## config.mk

```make
export PLATFORM = asap7
export DESIGN_NAME = line_raster_writer
export DESIGN_NICKNAME = d
export VERILOG_FILES = /design/src/rtl/line_raster_writer.sv
export SDC_FILE = /design/constraint.sdc
export NUM_CORES = 1
export LEC_CHECK = 0
export BUFFER_PORTS_ARGS = -buffer_cell BUFx2_ASAP7_75t_R
export CAP_MARGIN = 20
export CORE_MARGIN = 1.2
export CORE_UTILIZATION = 62
export CORNER = TC
export DETAILED_ROUTE_END_ITERATION = 7
export PLACE_DENSITY = 0.87
export SKIP_CTS_REPAIR_TIMING = 1
export SLEW_MARGIN = 20
export SYNTH_ARGS = -nofsm -noshare
export SYNTH_HDL_FRONTEND = slang
export SYNTH_SLANG_ARGS = --single-unit
```

## constraint.sdc

```tcl
# times in ps, capacitances in fF
create_clock -name CLOCK_50 -period 1040 [get_ports CLOCK_50]
set_input_delay 52 -clock CLOCK_50 [delete_from_list [all_inputs] [get_ports CLOCK_50]]
set_output_delay 52 -clock CLOCK_50 [all_outputs]
set_load 5 [all_outputs]
```

## src/rtl/line_raster_writer.sv

```systemverilog
// line_raster_writer
// Rasterises line commands into a 320x240 back buffer using Bresenham's
// algorithm. Addresses are column-major (waddr = y + 240*x) and one pixel is
// written per clock. A frame_end request is held pending until the current
// line finishes. The buffer is then offered with done until swap is seen.
// Build option: define LINE_RASTER_CLEAR_EN to zero the whole back buffer
// after each swap, before new commands are accepted.
module line_raster_writer #(
    parameter int unsigned NUMBER_COLORS = 9,
    localparam int unsigned CW = $clog2(NUMBER_COLORS) + 1
) (
    input  logic          CLOCK_50,
    input  logic          reset,
    input  logic          cmd_valid,
    output logic          cmd_ready,
    input  logic [8:0]    cmd_x0,
    input  logic [8:0]    cmd_x1,
    input  logic [7:0]    cmd_y0,
    input  logic [7:0]    cmd_y1,
    input  logic [CW-1:0] cmd_color,
    input  logic          frame_end,
    input  logic          swap,
    output logic          done,
    output logic [16:0]   waddr,
    output logic [CW-1:0] din,
    output logic          bb_we,
    output logic          busy
);

    localparam logic [8:0] ScreenW = 9'd320;
    localparam logic [7:0] ScreenH = 8'd240;
`ifdef LINE_RASTER_CLEAR_EN
    localparam logic [16:0] LastAddr = 17'd76799;
`endif

    typedef enum logic [2:0] {
        StIdle  = 3'd0,
        StSetup = 3'd1,
        StDraw  = 3'd2,
        StDone  = 3'd3
`ifdef LINE_RASTER_CLEAR_EN
        ,
        StClear = 3'd4
`endif
    } state_t;

    state_t state_q, state_d;
    logic   pend_q, pend_d;
    logic   run_q;

    // Current pixel, endpoint and colour of the line being drawn
    logic [8:0]    x_q, x1_q;
    logic [7:0]    y_q, y1_q;
    logic [CW-1:0] col_q;

    // Bresenham state; sx_q/sy_q set means step in the positive direction
    logic signed [10:0] dx_q, dy_q, err_q;
    logic               sx_q, sy_q;

`ifdef LINE_RASTER_CLEAR_EN
    logic [16:0] clr_q;
`endif

    logic               accept;
    logic               at_end;
    logic               in_bounds;
    logic [16:0]        pix_addr;
    logic signed [10:0] dx_raw, dy_raw, dx_abs, dy_abs;
    logic signed [11:0] e2, dx_w, dy_w;
    logic               step_x, step_y;
    logic signed [10:0] err_next;

    // Ready is withheld during reset, for one cycle after it, and whenever a
    // frame close is pending or being requested right now (frame_end wins).
    assign cmd_ready = run_q & ~reset & (state_q == StIdle) & ~pend_q & ~frame_end;
    assign accept    = cmd_valid & cmd_ready;

    assign at_end    = (x_q == x1_q) && (y_q == y1_q);
    assign in_bounds = (x_q < ScreenW) && (y_q < ScreenH);
    assign pix_addr  = {9'd0, y_q} + ({8'd0, x_q} * 17'd240);

    // SETUP operands: x_q/y_q still hold the start point here
    assign dx_raw = $signed({2'b00, x1_q}) - $signed({2'b00, x_q});
    assign dy_raw = $signed({3'b000, y1_q}) - $signed({3'b000, y_q});
    assign dx_abs = dx_raw[10] ? -dx_raw : dx_raw;
    assign dy_abs = dy_raw[10] ? -dy_raw : dy_raw;

    // e2 is one bit wider so 2*err cannot overflow
    assign e2       = {err_q, 1'b0};
    assign dx_w     = dx_q;
    assign dy_w     = dy_q;
    assign step_x   = (e2 >= dy_w);
    assign step_y   = (e2 <= dx_w);
    assign err_next = err_q + (step_x ? dy_q : 11'sd0) + (step_y ? dx_q : 11'sd0);

    // State register
    always_ff @(posedge CLOCK_50 or posedge reset) begin
        if (reset) begin
            state_q <= StIdle;
        end else begin
            state_q <= state_d;
        end
    end

    // Next-state and pending-frame logic
    always_comb begin
        state_d = state_q;
        pend_d  = pend_q;
        if (state_q != StDone && frame_end) begin
            pend_d = 1'b1;
        end
        case (state_q)
            StIdle: begin
                if (pend_q || frame_end) begin
                    state_d = StDone;
                end else if (accept) begin
                    state_d = StSetup;
                end
            end
            StSetup: state_d = StDraw;
            StDraw: begin
                if (at_end) begin
                    state_d = StIdle;
                end
            end
            StDone: begin
                if (swap) begin
                    pend_d = 1'b0;
`ifdef LINE_RASTER_CLEAR_EN
                    state_d = StClear;
`else
                    state_d = StIdle;
`endif
                end
            end
`ifdef LINE_RASTER_CLEAR_EN
            StClear: begin
                if (clr_q == LastAddr) begin
                    state_d = StIdle;
                end
            end
`endif
            default: state_d = StIdle;
        endcase
    end

    // Outputs decoded from the current state
    always_comb begin
        bb_we = 1'b0;
        waddr = 17'd0;
        din   = '0;
        done  = 1'b0;
        busy  = (state_q != StIdle);
        case (state_q)
            StDraw: begin
                waddr = pix_addr;
                din   = col_q;
                bb_we = in_bounds;
            end
            StDone: done = 1'b1;
`ifdef LINE_RASTER_CLEAR_EN
            StClear: begin
                waddr = clr_q;
                bb_we = 1'b1;
            end
`endif
            default: ;
        endcase
    end

    // Pending frame flag and post-reset ready qualifier
    always_ff @(posedge CLOCK_50 or posedge reset) begin
        if (reset) begin
            pend_q <= 1'b0;
            run_q  <= 1'b0;
        end else begin
            pend_q <= pend_d;
            run_q  <= 1'b1;
        end
    end

    // Command latch, Bresenham setup and per-pixel stepping
    always_ff @(posedge CLOCK_50 or posedge reset) begin
        if (reset) begin
            x_q   <= 9'd0;
            x1_q  <= 9'd0;
            y_q   <= 8'd0;
            y1_q  <= 8'd0;
            col_q <= '0;
            dx_q  <= 11'sd0;
            dy_q  <= 11'sd0;
            err_q <= 11'sd0;
            sx_q  <= 1'b0;
            sy_q  <= 1'b0;
        end else begin
            case (state_q)
                StIdle: begin
                    if (accept) begin
                        x_q   <= cmd_x0;
                        y_q   <= cmd_y0;
                        x1_q  <= cmd_x1;
                        y1_q  <= cmd_y1;
                        col_q <= cmd_color;
                    end
                end
                StSetup: begin
                    dx_q  <= dx_abs;
                    dy_q  <= -dy_abs;
                    err_q <= dx_abs - dy_abs;
                    sx_q  <= (x_q < x1_q);
                    sy_q  <= (y_q < y1_q);
                end
                StDraw: begin
                    if (!at_end) begin
                        err_q <= err_next;
                        if (step_x) begin
                            x_q <= sx_q ? x_q + 9'd1 : x_q - 9'd1;
                        end
                        if (step_y) begin
                            y_q <= sy_q ? y_q + 8'd1 : y_q - 8'd1;
                        end
                    end
                end
                default: ;
            endcase
        end
    end

`ifdef LINE_RASTER_CLEAR_EN
    // Clear address counter, restarted every time CLEAR is entered
    always_ff @(posedge CLOCK_50 or posedge reset) begin
        if (reset) begin
            clr_q <= 17'd0;
        end else if (state_q == StClear) begin
            clr_q <= clr_q + 17'd1;
        end else begin
            clr_q <= 17'd0;
        end
    end
`endif

endmodule

```

* Yosys cells after proc, flatten, opt, wreduce, memory -nomap -nowiden *
Index checks and enable logic that the tools add are counted.

storage, ports and cells
  output and inout port bits = 26
  register bits after elaboration = 79
  logic and storage cells = 95
  input bits = 44

cells by class
  $mul = 1
  bitwise operators = 8
  $lt $le $gt $ge = 6
  add/sub/neg operators = 13
  reduce and logical (&&, ||, !) cells = 13
  equality and inequality tests = 13
  multiplexer cells = 28

operator list
  cell                    count
  $mux W11                5
  $mux W9                 4
  $mux W8                 4
  $add A11 B11 Y11        2
  $pmux W11 S2            1
  $pmux W9 S2             1
  $add A8 B17 Y17         1
  $mux W17                1
  $pmux W8 S2             1
  $mul A9 B4 Y13 const B  1
  $ge A12 B11 Y1          1
  $le A12 B11 Y1          1
  $mux W3                 4
  $ne A2 B2 Y1 const B    6
  $pmux W3 S4             1
  $neg A10 Y11            1
  $neg A11 Y11            1
  $neg A9 Y11             1
  $sub A11 B11 Y11        1
  $sub A9 B9 Y10          1
  $add A9 B1 Y9 const B   1
  $eq A9 B9 Y1            1
  $lt A9 B9 Y1            1
  $lt A9 B9 Y1 const B    1
  other kinds (22)        39

* Longest topological paths before layout *
Gate-level depths: netlist of run 1.

  word-level depth = 9
  depth in mapped cells = 24
  gate-level depth less buffers = 23

* Least setup slack after synthesis of run 1 *
Ideal clock, no wire load.

  kind = register -> register
  start point = register err_q[1]
  end point = register err_q[9]
  clock period less this slack = 779.9 ps
  library setup time = 28.0 ps
  required time = 1012.0 ps
  arrival = 752.0 ps
  slack = 260.1 ps
  path buffers = 1
  stages on the path, launching flop included = 24
  cells stage by stage = DFFASRHQNx1 INVx1 OA211x2 OR2x2 AO21x1 AO21x1 AO22x1 MAJx2 OA211x2 BUFx2 OR2x2 FAx1 FAx1 INVx1 MAJx2 MAJx2 MAJx2 MAJx2 OA21x2 MAJx2 XOR2x2 XNOR2x2 OA21x2 AOI22x1

between the ends
  word-level cells in the longest chain between the ends = 6
  elaborated cells on any way between the ends = 8
  classes of those cells = add/sub (2); order compare (2); mux (4)

RTL lines
  element                   RTL line  text
  start: declaration        57        logic signed [10:0] dx_q, dy_q, err_q;
  start signal: assignment  209       err_q <= dx_abs - dy_abs;
  start signal: assignment  215       err_q <= err_next;
  $ge A12 B11 Y1            92        assign step_x = (e2 >= dy_w);
  $mux W11                  94        assign err_next = err_q + (step_x ? dy_q : 11'sd0) + (step_y ? dx_q : 11'sd0);
  $add A11 B11 Y11          94
  $add A11 B11 Y11 (*)      94
  $mux W11 (*)              214       if (!at_end) begin
  $pmux W11 S2 (*)          196       case (state_q)

Mark *: on every way between the ends. The rest lies on a longest branch, timed or not. The select of a mux whose other input is x is not followed.
A chain may end at the register's enable or synchronous reset.

* Final worst setup path of run 1 *
  start point = register x_q[1]
  end point = output port waddr[16]

between the ends
  word-level cells in the longest chain between the ends = 3

RTL lines
  element                   RTL line  text
  start: declaration        52        logic [8:0] x_q, x1_q;
  start signal: assignment  199       x_q <= cmd_x0;
  start signal: assignment  217       x_q <= sx_q ? x_q + 9'd1 : x_q - 9'd1;
  $mul A9 B4 Y13            80        assign pix_addr = {9'd0, y_q} + ({8'd0, x_q} * 17'd240);
  $add A8 B17 Y17           80
  $mux W17                  154       case (state_q)
  end: declaration          24        output logic [16:0] waddr,

Every way passes these cells.

==> results of run 1 <==
-- cells by family after synthesis --
family,synth area share (%)
flops,25.1
compound gates,24.7
other cells,0.0391
xor+xnor,13.3
buf+inv,6.71
fa+ha+maj,11.2
simple gates,18.8
-- per-layer routing --
metal,global-route usage [%],vias to the layer above
M7,0,-
M6,0,0
M5,2.48,0
M4,3.61,50
M3,23.7,593
M2,26.5,4566
M1,-,2956
-- through the flow --
stage	utilization (%)	hold slack, ps
detailed placement	67.6	70.1
global placement	67.6	69.3
CTS	68.5	-2.48
floorplan	-	48.4
finish	68.6	4.37
global route	68.6	1.71
-- sequential cells by signal (all words and copies together) (netlist names), 2 cells and up --
register,cells
dx_q,9
state_q,2
dy_q,9
y1_q,8
x1_q,9
x_q,9
err_q,11
col_q,5
y_q,8
-- how the worst max path moves through the flow --
stage	endpoint	cells past startpoint
finish	waddr[16]	17
global route	waddr[16]	17
CTS	waddr[16]	17
detailed placement	err_q[8]$_DFFE_PP0P_	20
global placement	err_q[8]$_DFFE_PP0P_	20
floorplan	err_q[9]$_DFFE_PP0P_	23
-- area by class of cell --
type                       instances  area, um^2
sequential                        74        28.1
tap                               98        2.86
inverter                          81        3.65
clock buffer                      11        1.30
multi-input combinational        639        76.1
fill                             949        55.4
clock inverter                     4       0.306
timing repair buffer              74        5.44
tie                               75        3.28
-- layout by cell type (no fill, tap or decap), types with 3 or more instances in the layout --
master,n
INVx3_ASAP7_75t_R,3
AOI21x1_ASAP7_75t_R,17
OAI21x1_ASAP7_75t_R,19
OR4x1_ASAP7_75t_R,10
OR2x2_ASAP7_75t_R,29
XOR2x2_ASAP7_75t_R,32
BUFx2_ASAP7_75t_R,71
OA31x2_ASAP7_75t_R,4
AND3x1_ASAP7_75t_R,38
AO21x1_ASAP7_75t_R,70
FAx1_ASAP7_75t_R,41
AO32x1_ASAP7_75t_R,3
AO221x1_ASAP7_75t_R,8
BUFx3_ASAP7_75t_R,3
OA211x2_ASAP7_75t_R,23
NAND2x1_ASAP7_75t_R,61
MAJx2_ASAP7_75t_R,32
AND5x1_ASAP7_75t_R,5
DFFASRHQNx1_ASAP7_75t_R,74
AOI22x1_ASAP7_75t_R,7
AND2x2_ASAP7_75t_R,33
AO22x1_ASAP7_75t_R,13
TIEHIx1_ASAP7_75t_R,75
INVx4_ASAP7_75t_R,3
BUFx4_ASAP7_75t_R,9
OA21x2_ASAP7_75t_R,59
NOR2x1_ASAP7_75t_R,23
INVx1_ASAP7_75t_R,78
OR3x1_ASAP7_75t_R,20
XNOR2x2_ASAP7_75t_R,61
-- worst reg2reg max path, stage by stage (launching register included) --
cell and delay [ps]:
DFFASRHQNx1_ASAP7_75t_R 96, INVx1_ASAP7_75t_R 45, NAND2x1_ASAP7_75t_R 27, FAx1_ASAP7_75t_R 42, OAI22x1_ASAP7_75t_R 32, OA211x2_ASAP7_75t_R 33, OR3x1_ASAP7_75t_R 29, INVx1_ASAP7_75t_R 16
MAJx2_ASAP7_75t_R 30, MAJx2_ASAP7_75t_R 30, FAx1_ASAP7_75t_R 87, INVx1_ASAP7_75t_R 49, OA21x2_ASAP7_75t_R 32, XNOR2x2_ASAP7_75t_R 29, XNOR2x2_ASAP7_75t_R 42, MAJx2_ASAP7_75t_R 33
AO211x2_ASAP7_75t_R 25, AO221x1_ASAP7_75t_R 31, OA211x2_ASAP7_75t_R 42, NAND2x1_ASAP7_75t_R 16, AND4x2_ASAP7_75t_R 34
==> metrics.log, run 1 <==
INFO  metric outcome = finished, final reports clean
INFO  metric tritoncts = built
INFO  metric routed_via_density = 7.73
INFO  metric worst_pin_slew = 234 ps
INFO  metric place.detailed.hpwl = 1810 um
INFO  metric timing.hold.worst.class = in -> reg
INFO  metric hold_path_startpoint = cmd_y1[2]
INFO  metric hold_path_depth = 3
INFO  metric fp.dieH = 15.8 um
INFO  metric die_width = 15.8 um
INFO  metric setup_violations_final = 0
INFO  metric ctsRootBufferMaster = BUFx4_ASAP7_75t_R
INFO  metric dpl_cell_area = 119 um^2
INFO  metric rsz_0062_raised_after_global_routing = false
INFO  metric ff2ff_path_depth = 20
INFO  metric placedCellCount = 1,039
INFO  metric seq_area_frac_synth = 25.1%
INFO  metric worstHoldEndpoint = y1_q[2]$_DFFE_PP0P_
INFO  metric grt_start_max_net_pins = 62
INFO  metric synth_area_leader_cell = DFFASRHQNx1_ASAP7_75t_R
INFO  metric critical_path_fanouts_max = 8
INFO  metric synthesis.instances = 842
INFO  metric antenna_diode_instance_count = 0
INFO  metric grt_pass1_vias = 7,420
INFO  metric port-buffer-count = 69
INFO  metric worst_setup_path_end_kind = output pin
INFO  metric m4WireLength = 307 um
INFO  metric routed_wirelength = 2320 um
INFO  metric remaining_drc_errors = 0
INFO  metric grt_use_total = 11.6%
INFO  metric r2r-end = err_q[8]$_DFFE_PP0P_
INFO  metric synth.ff_latch_count = 74
INFO  metric slew_violations = 0
INFO  metric synth_top_area_share = 25.1%
INFO  metric layoutNonFillerInstCount = 1,056
INFO  metric timing_hold_violations_final = 0
INFO  metric relSlewSlack = 26.8%
INFO  metric crit_arrival = 790 ps
INFO  metric yosys_warnings = 1
INFO  metric routedWlPerCell = 2.19 um
INFO  metric grt_overflow = 0
INFO  metric placement.setup.worst_slack = 233 ps
INFO  metric critical_path.cell_chain = INVx1 -> FAx1 -> INVx1 -> FAx1 -> INVx1 -> FAx1 -> MAJx2 -> MAJx2 -> FAx1 -> INVx1 -> FAx1 -> XNOR2x2 -> XNOR2x2 -> AND3x1 -> AND3x1 -> OA21x2 -> BUFx2
INFO  metric row_count = 49
INFO  metric worst_setup_hold_path_clk_slew = 24 ps
INFO  metric buffering_stage_count_on_the_worst_path_with_inverters_included = 5
INFO  metric finalSetupTns = 0 ps
INFO  metric fmaxAchievable = 1190 MHz
INFO  metric drtIter0Drc = 243
INFO  metric crit_path_start_kind = register
INFO  metric netlist_area_pre_place = 112 um^2
INFO  metric stdcell_area = 121 um^2
INFO  metric launch_point_of_the_critical_path = x_q[1]$_DFFE_PP0P_
INFO  metric post_route_cells_drive_above_1_share = 39.9%
INFO  metric reg2reg_from = x_q[0]$_DFFE_PP0P_
INFO  metric ant_nets_after_route = 0
INFO  metric detailroute.via_count = 8,165
INFO  metric ys_top_cells_by_area = DFFASRHQNx1_ASAP7_75t_R 25%, XNOR2x2_ASAP7_75t_R 8.8%, FAx1_ASAP7_75t_R 7.5%
INFO  metric worstSetupPathType = reg -> out
INFO  metric finalCritPeriodShare = 80.9%
INFO  metric cts_bufs_inserted = 9
INFO  metric postLayoutSetupSlackWorst = 198 ps
INFO  metric worst_path_largest_cell_delay = 100 ps
INFO  metric core_region_area = 176 um^2
INFO  metric synth_cell_types = 48
INFO  metric synthFlopType = DFFASRHQNx1_ASAP7_75t_R
INFO  metric ys_async_sr_fraction = 100%
INFO  metric wl_m2 = 790 um
INFO  metric worst_clock_skew = 4.56 ps
INFO  metric critPathTopFamily = adder cells
INFO  metric syn-mean-instance-area = 0.133 um^2
INFO  metric crit_slowest_cell = DFFASRHQNx1_ASAP7_75t_R
INFO  metric top_layer_used = M5
INFO  metric number_of_levels_in_the_clock_h_tree = 3
INFO  metric ys_top_cells_by_count = 79 x INVx1_ASAP7_75t_R, 74 x DFFASRHQNx1_ASAP7_75t_R, 70 x AO21x1_ASAP7_75t_R
INFO  metric floorplan.initialDensity = 63.3%
INFO  metric finalNetCount = 1,039
INFO  metric drv.max_cap_violation_count = 0
INFO  metric cp_data_required_time = 988 ps
INFO  metric firstDrtPassIters = 4
INFO  metric first_pass_grt_wire_length = 3730 um
INFO  metric gpl.final_weighted_congestion = 0.606
INFO  metric ioPinCount = 70
INFO  metric cts_sinks = 74
INFO  metric post-route-min-period = 842 ps
INFO  metric clockBufferDepth = 2
INFO  metric dr_wl_m3 = 1170 um
INFO  metric area_delta_synth_final = 8.31%
INFO  metric clk-insertion-delay-late = 65 ps
INFO  metric die_area = 250 um^2
INFO  metric critical_path.most_common_cell = FAx1_ASAP7_75t_R
INFO  metric most_frequently_used_cell_type_in_the_post_synthesis_netlist = INVx1_ASAP7_75t_R
INFO  metric reg2reg_slack = 223 ps
Power of run 1 is left out: the tool's default activity adds up to more than one toggle a clock period on the data nets, which glitch-free logic cannot reach.
==> run 2, diff against run 1 <==
==> constraint.sdc (replaced) <==
# times in ps, capacitances in fF
create_clock -name CLOCK_50 -period 830 [get_ports CLOCK_50]
set_input_delay 41.5 -clock CLOCK_50 [delete_from_list [all_inputs] [get_ports CLOCK_50]]
set_output_delay 41.5 -clock CLOCK_50 [all_outputs]
set_load 5 [all_outputs]
==> metrics.log, run 2 (synthesis results as in run 1) <==
INFO  metric timing.hold.worst.class = in -> async
INFO  metric place.detailed.hpwl = 1800 um
INFO  metric slew_violations = 0
INFO  metric ff2ff_path_depth = 22
INFO  metric worst_path_largest_cell_delay = 88 ps
INFO  metric die_area = 250 um^2
INFO  metric worst_setup_path_end_kind = register
INFO  metric outcome = finished, final reports clean
INFO  metric largest-register = err_q
INFO  metric firstDrtPassIters = 4
INFO  metric clockBufferDepth = 2
INFO  metric largest_register_ff_count = 11
INFO  metric grt_start_max_net_pins = 63
INFO  metric layout_commonest_cell = BUFx2_ASAP7_75t_R
INFO  metric floorplan.initialDensity = 63.3%
INFO  metric worst_clock_skew = 5.76 ps
INFO  metric ctsRootBufferMaster = BUFx4_ASAP7_75t_R
INFO  metric ioPinCount = 70
INFO  metric ant_nets_after_route = 0
INFO  metric layout_common_cells = 98 x BUFx2_ASAP7_75t_R, 77 x INVx1_ASAP7_75t_R, 75 x TIEHIx1_ASAP7_75t_R
INFO  metric worstSetupPathType = reg -> reg
INFO  metric clk-insertion-delay-late = 66 ps
INFO  metric remaining_drc_errors = 0
INFO  metric drv.max_cap_violation_count = 0
INFO  metric rsz_0062_raised_after_global_routing = false
INFO  metric port-buffer-count = 69
INFO  metric drtIter0Drc = 212
INFO  metric number_of_levels_in_the_clock_h_tree = 3
INFO  metric r2r-end = err_q[9]$_DFFE_PP0P_
INFO  metric postLayoutSetupSlackWorst = 25.5 ps
INFO  metric cts_bufs_inserted = 9
INFO  metric antenna_diode_instance_count = 0
INFO  metric critical_path.cell_chain = INVx1 -> AO22x1 -> OR2x2 -> AO21x1 -> AO21x1 -> AO22x1 -> MAJx2 -> OA211x2 -> OR2x2 -> FAx1 -> FAx1 -> INVx1 -> MAJx2 -> MAJx2 -> MAJx2 -> MAJx2 -> OA21x2 -> MAJx2 -> XOR2x2 -> XNOR2x2 -> OA21x2 -> AOI22x1
INFO  metric routed_wirelength = 2350 um
INFO  metric critical_path_fanouts_max = 11
INFO  metric setup_violations_final = 0
INFO  metric post-route-min-period = 804 ps
INFO  metric reg2reg_slack = 26 ps
INFO  metric critical_path.most_common_cell = MAJx2_ASAP7_75t_R
INFO  metric worst_setup_hold_path_clk_slew = 28 ps
INFO  metric cts_sinks = 74
INFO  metric timing_hold_violations_final = 0
INFO  metric first_pass_grt_wire_length = 3700 um
INFO  metric detailroute.via_count = 8,387
INFO  metric buffering_stage_count_on_the_worst_path_with_inverters_included = 2
INFO  metric worst_pin_slew = 234 ps
INFO  metric routedWlPerCell = 2.15 um
INFO  metric reg2reg_from = err_q[3]$_DFFE_PP0P_
INFO  metric fp.dieH = 15.8 um
INFO  metric placement.setup.worst_slack = 26.9 ps
INFO  metric core_region_area = 176 um^2
INFO  metric filler_cell_count = 883
INFO  metric routed_via_density = 7.68
INFO  metric post_route_cells_drive_above_1_share = 42.2%
INFO  metric critPathTopFamily = adder cells
INFO  metric crit_slowest_cell = FAx1_ASAP7_75t_R
INFO  metric area_delta_synth_final = 10.9%
INFO  metric finalCritPeriodShare = 96.9%
INFO  metric tritoncts = built
INFO  metric grt_pass1_vias = 7,407
INFO  metric cp_data_required_time = 875 ps
INFO  metric gpl.final_weighted_congestion = 0.578
INFO  metric die_width = 15.8 um
INFO  metric fmaxAchievable = 1240 MHz
INFO  metric grt_use_total = 11.5%
INFO  metric grt_overflow = 0
INFO  metric finalNetCount = 1,074
INFO  metric row_count = 49
INFO  metric crit_arrival = 849 ps
INFO  metric number_of_stages_on_the_worst_setup_path = 22
INFO  metric crit_path_start_kind = register
INFO  metric relSlewSlack = 26.9%
run 2: changes by cell type in the layout (fill, tap and decap cells not counted), sizes merged:
cell  before  now
BUF       85  120
INV       85   86
run 2: how the worst max path moves through the flow:
stage                                    start              endpoint  slack [ps]
after global routing      err_q[3]$_DFFE_PP0P_  err_q[9]$_DFFE_PP0P_           1
after global placement    err_q[1]$_DFFE_PP0P_  err_q[9]$_DFFE_PP0P_          40
after floorplan           err_q[1]$_DFFE_PP0P_  err_q[9]$_DFFE_PP0P_          50
after detailed placement  err_q[1]$_DFFE_PP0P_  err_q[9]$_DFFE_PP0P_          27
final                     err_q[3]$_DFFE_PP0P_  err_q[9]$_DFFE_PP0P_          26
after CTS                   x_q[1]$_DFFE_PP0P_             waddr[15]          -3
run 2: through the flow:
stage | hold slack [ps] | util, % | instances | area, um^2 | setup TNS, ps
after detailed placement | 58.7 | 67.8 | 1044 | 120 | 0
after global routing | 1.07 | 70.2 | 1092 | 124 | 0
final | 2.26 | 70.2 | 1092 | 124 | 0
after global placement | 58.9 | 67.8 | 1044 | 120 | 0
after floorplan | 37.9 | - | 916 | 115 | 0
after CTS | -15.4 | 68.8 | 1060 | 121 | -4.61
run 2: layout make-up:
type	instances	area, um^2	area share (%)
Tap cell	98	2.86	2.31
Timing Repair Buffer	109	8.24	6.65
Clock buffer	11	1.20	0.965
Clock inverter	5	0.452	0.365
Inverter	81	3.66	2.95
Sequential cell	74	28.1	22.6
Multi-Input combinational cell	639	76.1	61.5
Tie cell	75	3.28	2.65
run 2: layer usage:
layer  track usage, %  wire [um]  vias up
M6                  0          0        0
M3               24.3       1210      639
M1                  -          -     3026
M2               26.0        767     4677
M7                  0          0        -
M5               2.03         42        0
M4               3.41        328       45
run 2: worst min-delay path: cells and delay by family:
family	cells	cell delay [ps]
buffers and inverters	3	61
Power of run 2 is left out for the same reason.
==> run 3, diff against run 2 <==
--- a/config.mk
+++ b/config.mk
@@ -8,10 +8,10 @@
 export BUFFER_PORTS_ARGS = -buffer_cell BUFx2_ASAP7_75t_R
 export CAP_MARGIN = 20
 export CORE_MARGIN = 1.2
-export CORE_UTILIZATION = 62
+export CORE_UTILIZATION = 64
 export CORNER = TC
 export DETAILED_ROUTE_END_ITERATION = 7
-export PLACE_DENSITY = 0.87
+export PLACE_DENSITY = 0.89
 export SKIP_CTS_REPAIR_TIMING = 1
 export SLEW_MARGIN = 20
 export SYNTH_ARGS = -nofsm -noshare
==> constraint.sdc (replaced) <==
# times in ps, capacitances in fF
create_clock -name CLOCK_50 -period 963 [get_ports CLOCK_50]
set_input_delay 48.15 -clock CLOCK_50 [delete_from_list [all_inputs] [get_ports CLOCK_50]]
set_output_delay 48.15 -clock CLOCK_50 [all_outputs]
set_load 5 [all_outputs]
==> metrics.log, run 3 (synthesis results as in run 1) <==
INFO  metric outcome = finished, final reports clean
INFO  metric worstSetupPathType = reg -> out
INFO  metric postLayoutSetupSlackWorst = 126 ps
INFO  metric finish.utilization = 72.0%
INFO  metric ant_nets_after_route = 0
INFO  metric number_of_levels_in_the_clock_h_tree = 3
INFO  metric cp_data_required_time = 915 ps
INFO  metric routedWlPerCell = 2.18 um
INFO  metric remaining_drc_errors = 0
INFO  metric ioPinCount = 70
INFO  metric dr_wl_m3 = 1180 um
INFO  metric core_region_area = 170 um^2
INFO  metric rsz_0062_raised_after_global_routing = false
INFO  metric largest_register_ff_count = 11
INFO  metric port-buffer-count = 69
INFO  metric place.detailed.hpwl = 1810 um
INFO  metric tritoncts = built
INFO  metric finalCritPeriodShare = 86.9%
INFO  metric drv.max_cap_violation_count = 0
INFO  metric first_pass_grt_wire_length = 3720 um
INFO  metric grt_use_total = 11.6%
INFO  metric die_area = 244 um^2
INFO  metric gpl.final_weighted_congestion = 0.626
INFO  metric grt_start_max_net_pins = 68
INFO  metric die_width = 15.6 um
INFO  metric worst_setup_path_end_kind = output pin
INFO  metric routed_wirelength = 2340 um
INFO  metric floorplan.initialDensity = 65.7%
INFO  metric worst_pin_slew = 256 ps
INFO  metric placement.setup.worst_slack = 160 ps
INFO  metric cts_bufs_inserted = 9
INFO  metric m4WireLength = 328 um
INFO  metric cts_sinks = 74
INFO  metric clockBufferDepth = 2
INFO  metric fp.dieH = 15.6 um
INFO  metric worst_setup_hold_path_clk_slew = 25 ps
INFO  metric post_route_cells_drive_above_1_share = 41.0%
INFO  metric detailroute.via_count = 8,266
INFO  metric worst_clock_skew = 4.86 ps
INFO  metric wl_m2 = 782 um
INFO  metric grt_overflow = 0
INFO  metric post-route-min-period = 837 ps
INFO  metric layout_commonest_cell = BUFx2_ASAP7_75t_R
INFO  metric setup_violations_final = 0
INFO  metric area_delta_synth_final = 9.64%
INFO  metric fmaxAchievable = 1200 MHz
INFO  metric critical_path_fanouts_max = 8
INFO  metric critPathTopFamily = adder cells
INFO  metric antenna_diode_instance_count = 0
INFO  metric buffering_stage_count_on_the_worst_path_with_inverters_included = 5
INFO  metric crit_path_start_kind = register
INFO  metric grt_pass1_vias = 7,367
INFO  metric layout_common_cells = 89 x BUFx2_ASAP7_75t_R, 78 x INVx1_ASAP7_75t_R, 75 x TIEHIx1_ASAP7_75t_R
INFO  metric timing_hold_violations_final = 0
INFO  metric ctsRootBufferMaster = BUFx4_ASAP7_75t_R
INFO  metric crit_arrival = 789 ps
INFO  metric row_count = 48
INFO  metric slew_violations = 0
INFO  metric routed_via_density = 7.70
INFO  metric finalSetupTns = 0 ps
INFO  metric clk-insertion-delay-late = 66 ps
INFO  metric crit_slowest_cell = DFFASRHQNx1_ASAP7_75t_R
INFO  metric firstDrtPassIters = 4
INFO  metric drtIter0Drc = 194
INFO  metric relSlewSlack = 20.1%
INFO  metric worst_path_largest_cell_delay = 99 ps
INFO  metric final_worst_hold_slack = 2.38 ps
INFO  metric critical_path.cell_chain = INVx1 -> FAx1 -> INVx1 -> FAx1 -> INVx1 -> FAx1 -> MAJx2 -> MAJx2 -> FAx1 -> INVx1 -> FAx1 -> XNOR2x2 -> XNOR2x2 -> AND3x1 -> AND3x1 -> NOR3x1 -> BUFx2
INFO  metric critical_path.most_common_cell = FAx1_ASAP7_75t_R
INFO  metric largest-register = err_q
INFO  metric timing.hold.worst.class = in -> async
INFO  metric finalNetCount = 1,058
[run 3: cell count changes in the layout (fill, tap and decap cells not counted), sizes merged]
cell / before / now
BUF: 120 / 105
INV: 86 / 84
[run 3: area by class of cell]
cell class	instances	area, um^2
Clock buffer	12	1.50
Clock inverter	3	0.248
Fill cell	838	47.6
Inverter	81	3.65
Multi-Input combinational cell	639	76.1
Sequential cell	74	28.1
Tap cell	96	2.80
Tie cell	75	3.28
Timing Repair Buffer	93	6.84
[run 3: tightest hold or removal path: cells and delay by family]
family,cells,cell delay [ps]
buffers and inverters,3,53
[run 3: per-layer routing]
metal  vias to the layer above  part of all wire [%]  track usage, %
M1                        2997                     -               -
M7                           -                     0               0
M5                           2                   2.1            2.56
M3                         681                    50            23.5
M6                           0                     0               0
M2                        4540                    33            27.5
M4                          46                    14            3.29
[run 3: final timing paths]
path                       slack, ps              endpoint           startpoint  cells past startpoint
max                              126             waddr[15]   x_q[1]$_DFFE_PP0P_                     17
min reg2reg                       71   dx_q[0]$_DFFE_PP0P_  dx_q[0]$_DFFE_PP0P_                      1
min                                2    x_q[7]$_DFFE_PP0P_                reset                      3
max reg2reg                      150  err_q[8]$_DFFE_PP0P_   x_q[0]$_DFFE_PP0P_                     20
max in group asynchronous        822  err_q[2]$_DFFE_PP0P_                reset                      4
min in group CLOCK_50              4   y1_q[1]$_DFFE_PP0P_            cmd_y1[1]                      2
[run 3: stage by stage]
| step | instance area, um^2 | cells |
|---|---|---|
| floorplan | 115 | 916 |
| global placement | 119 | 1038 |
| detailed placement | 119 | 1038 |
| CTS | 121 | 1053 |
| global route | 123 | 1073 |
| finish | 123 | 1073 |
Power of run 3 is left out for the same reason.
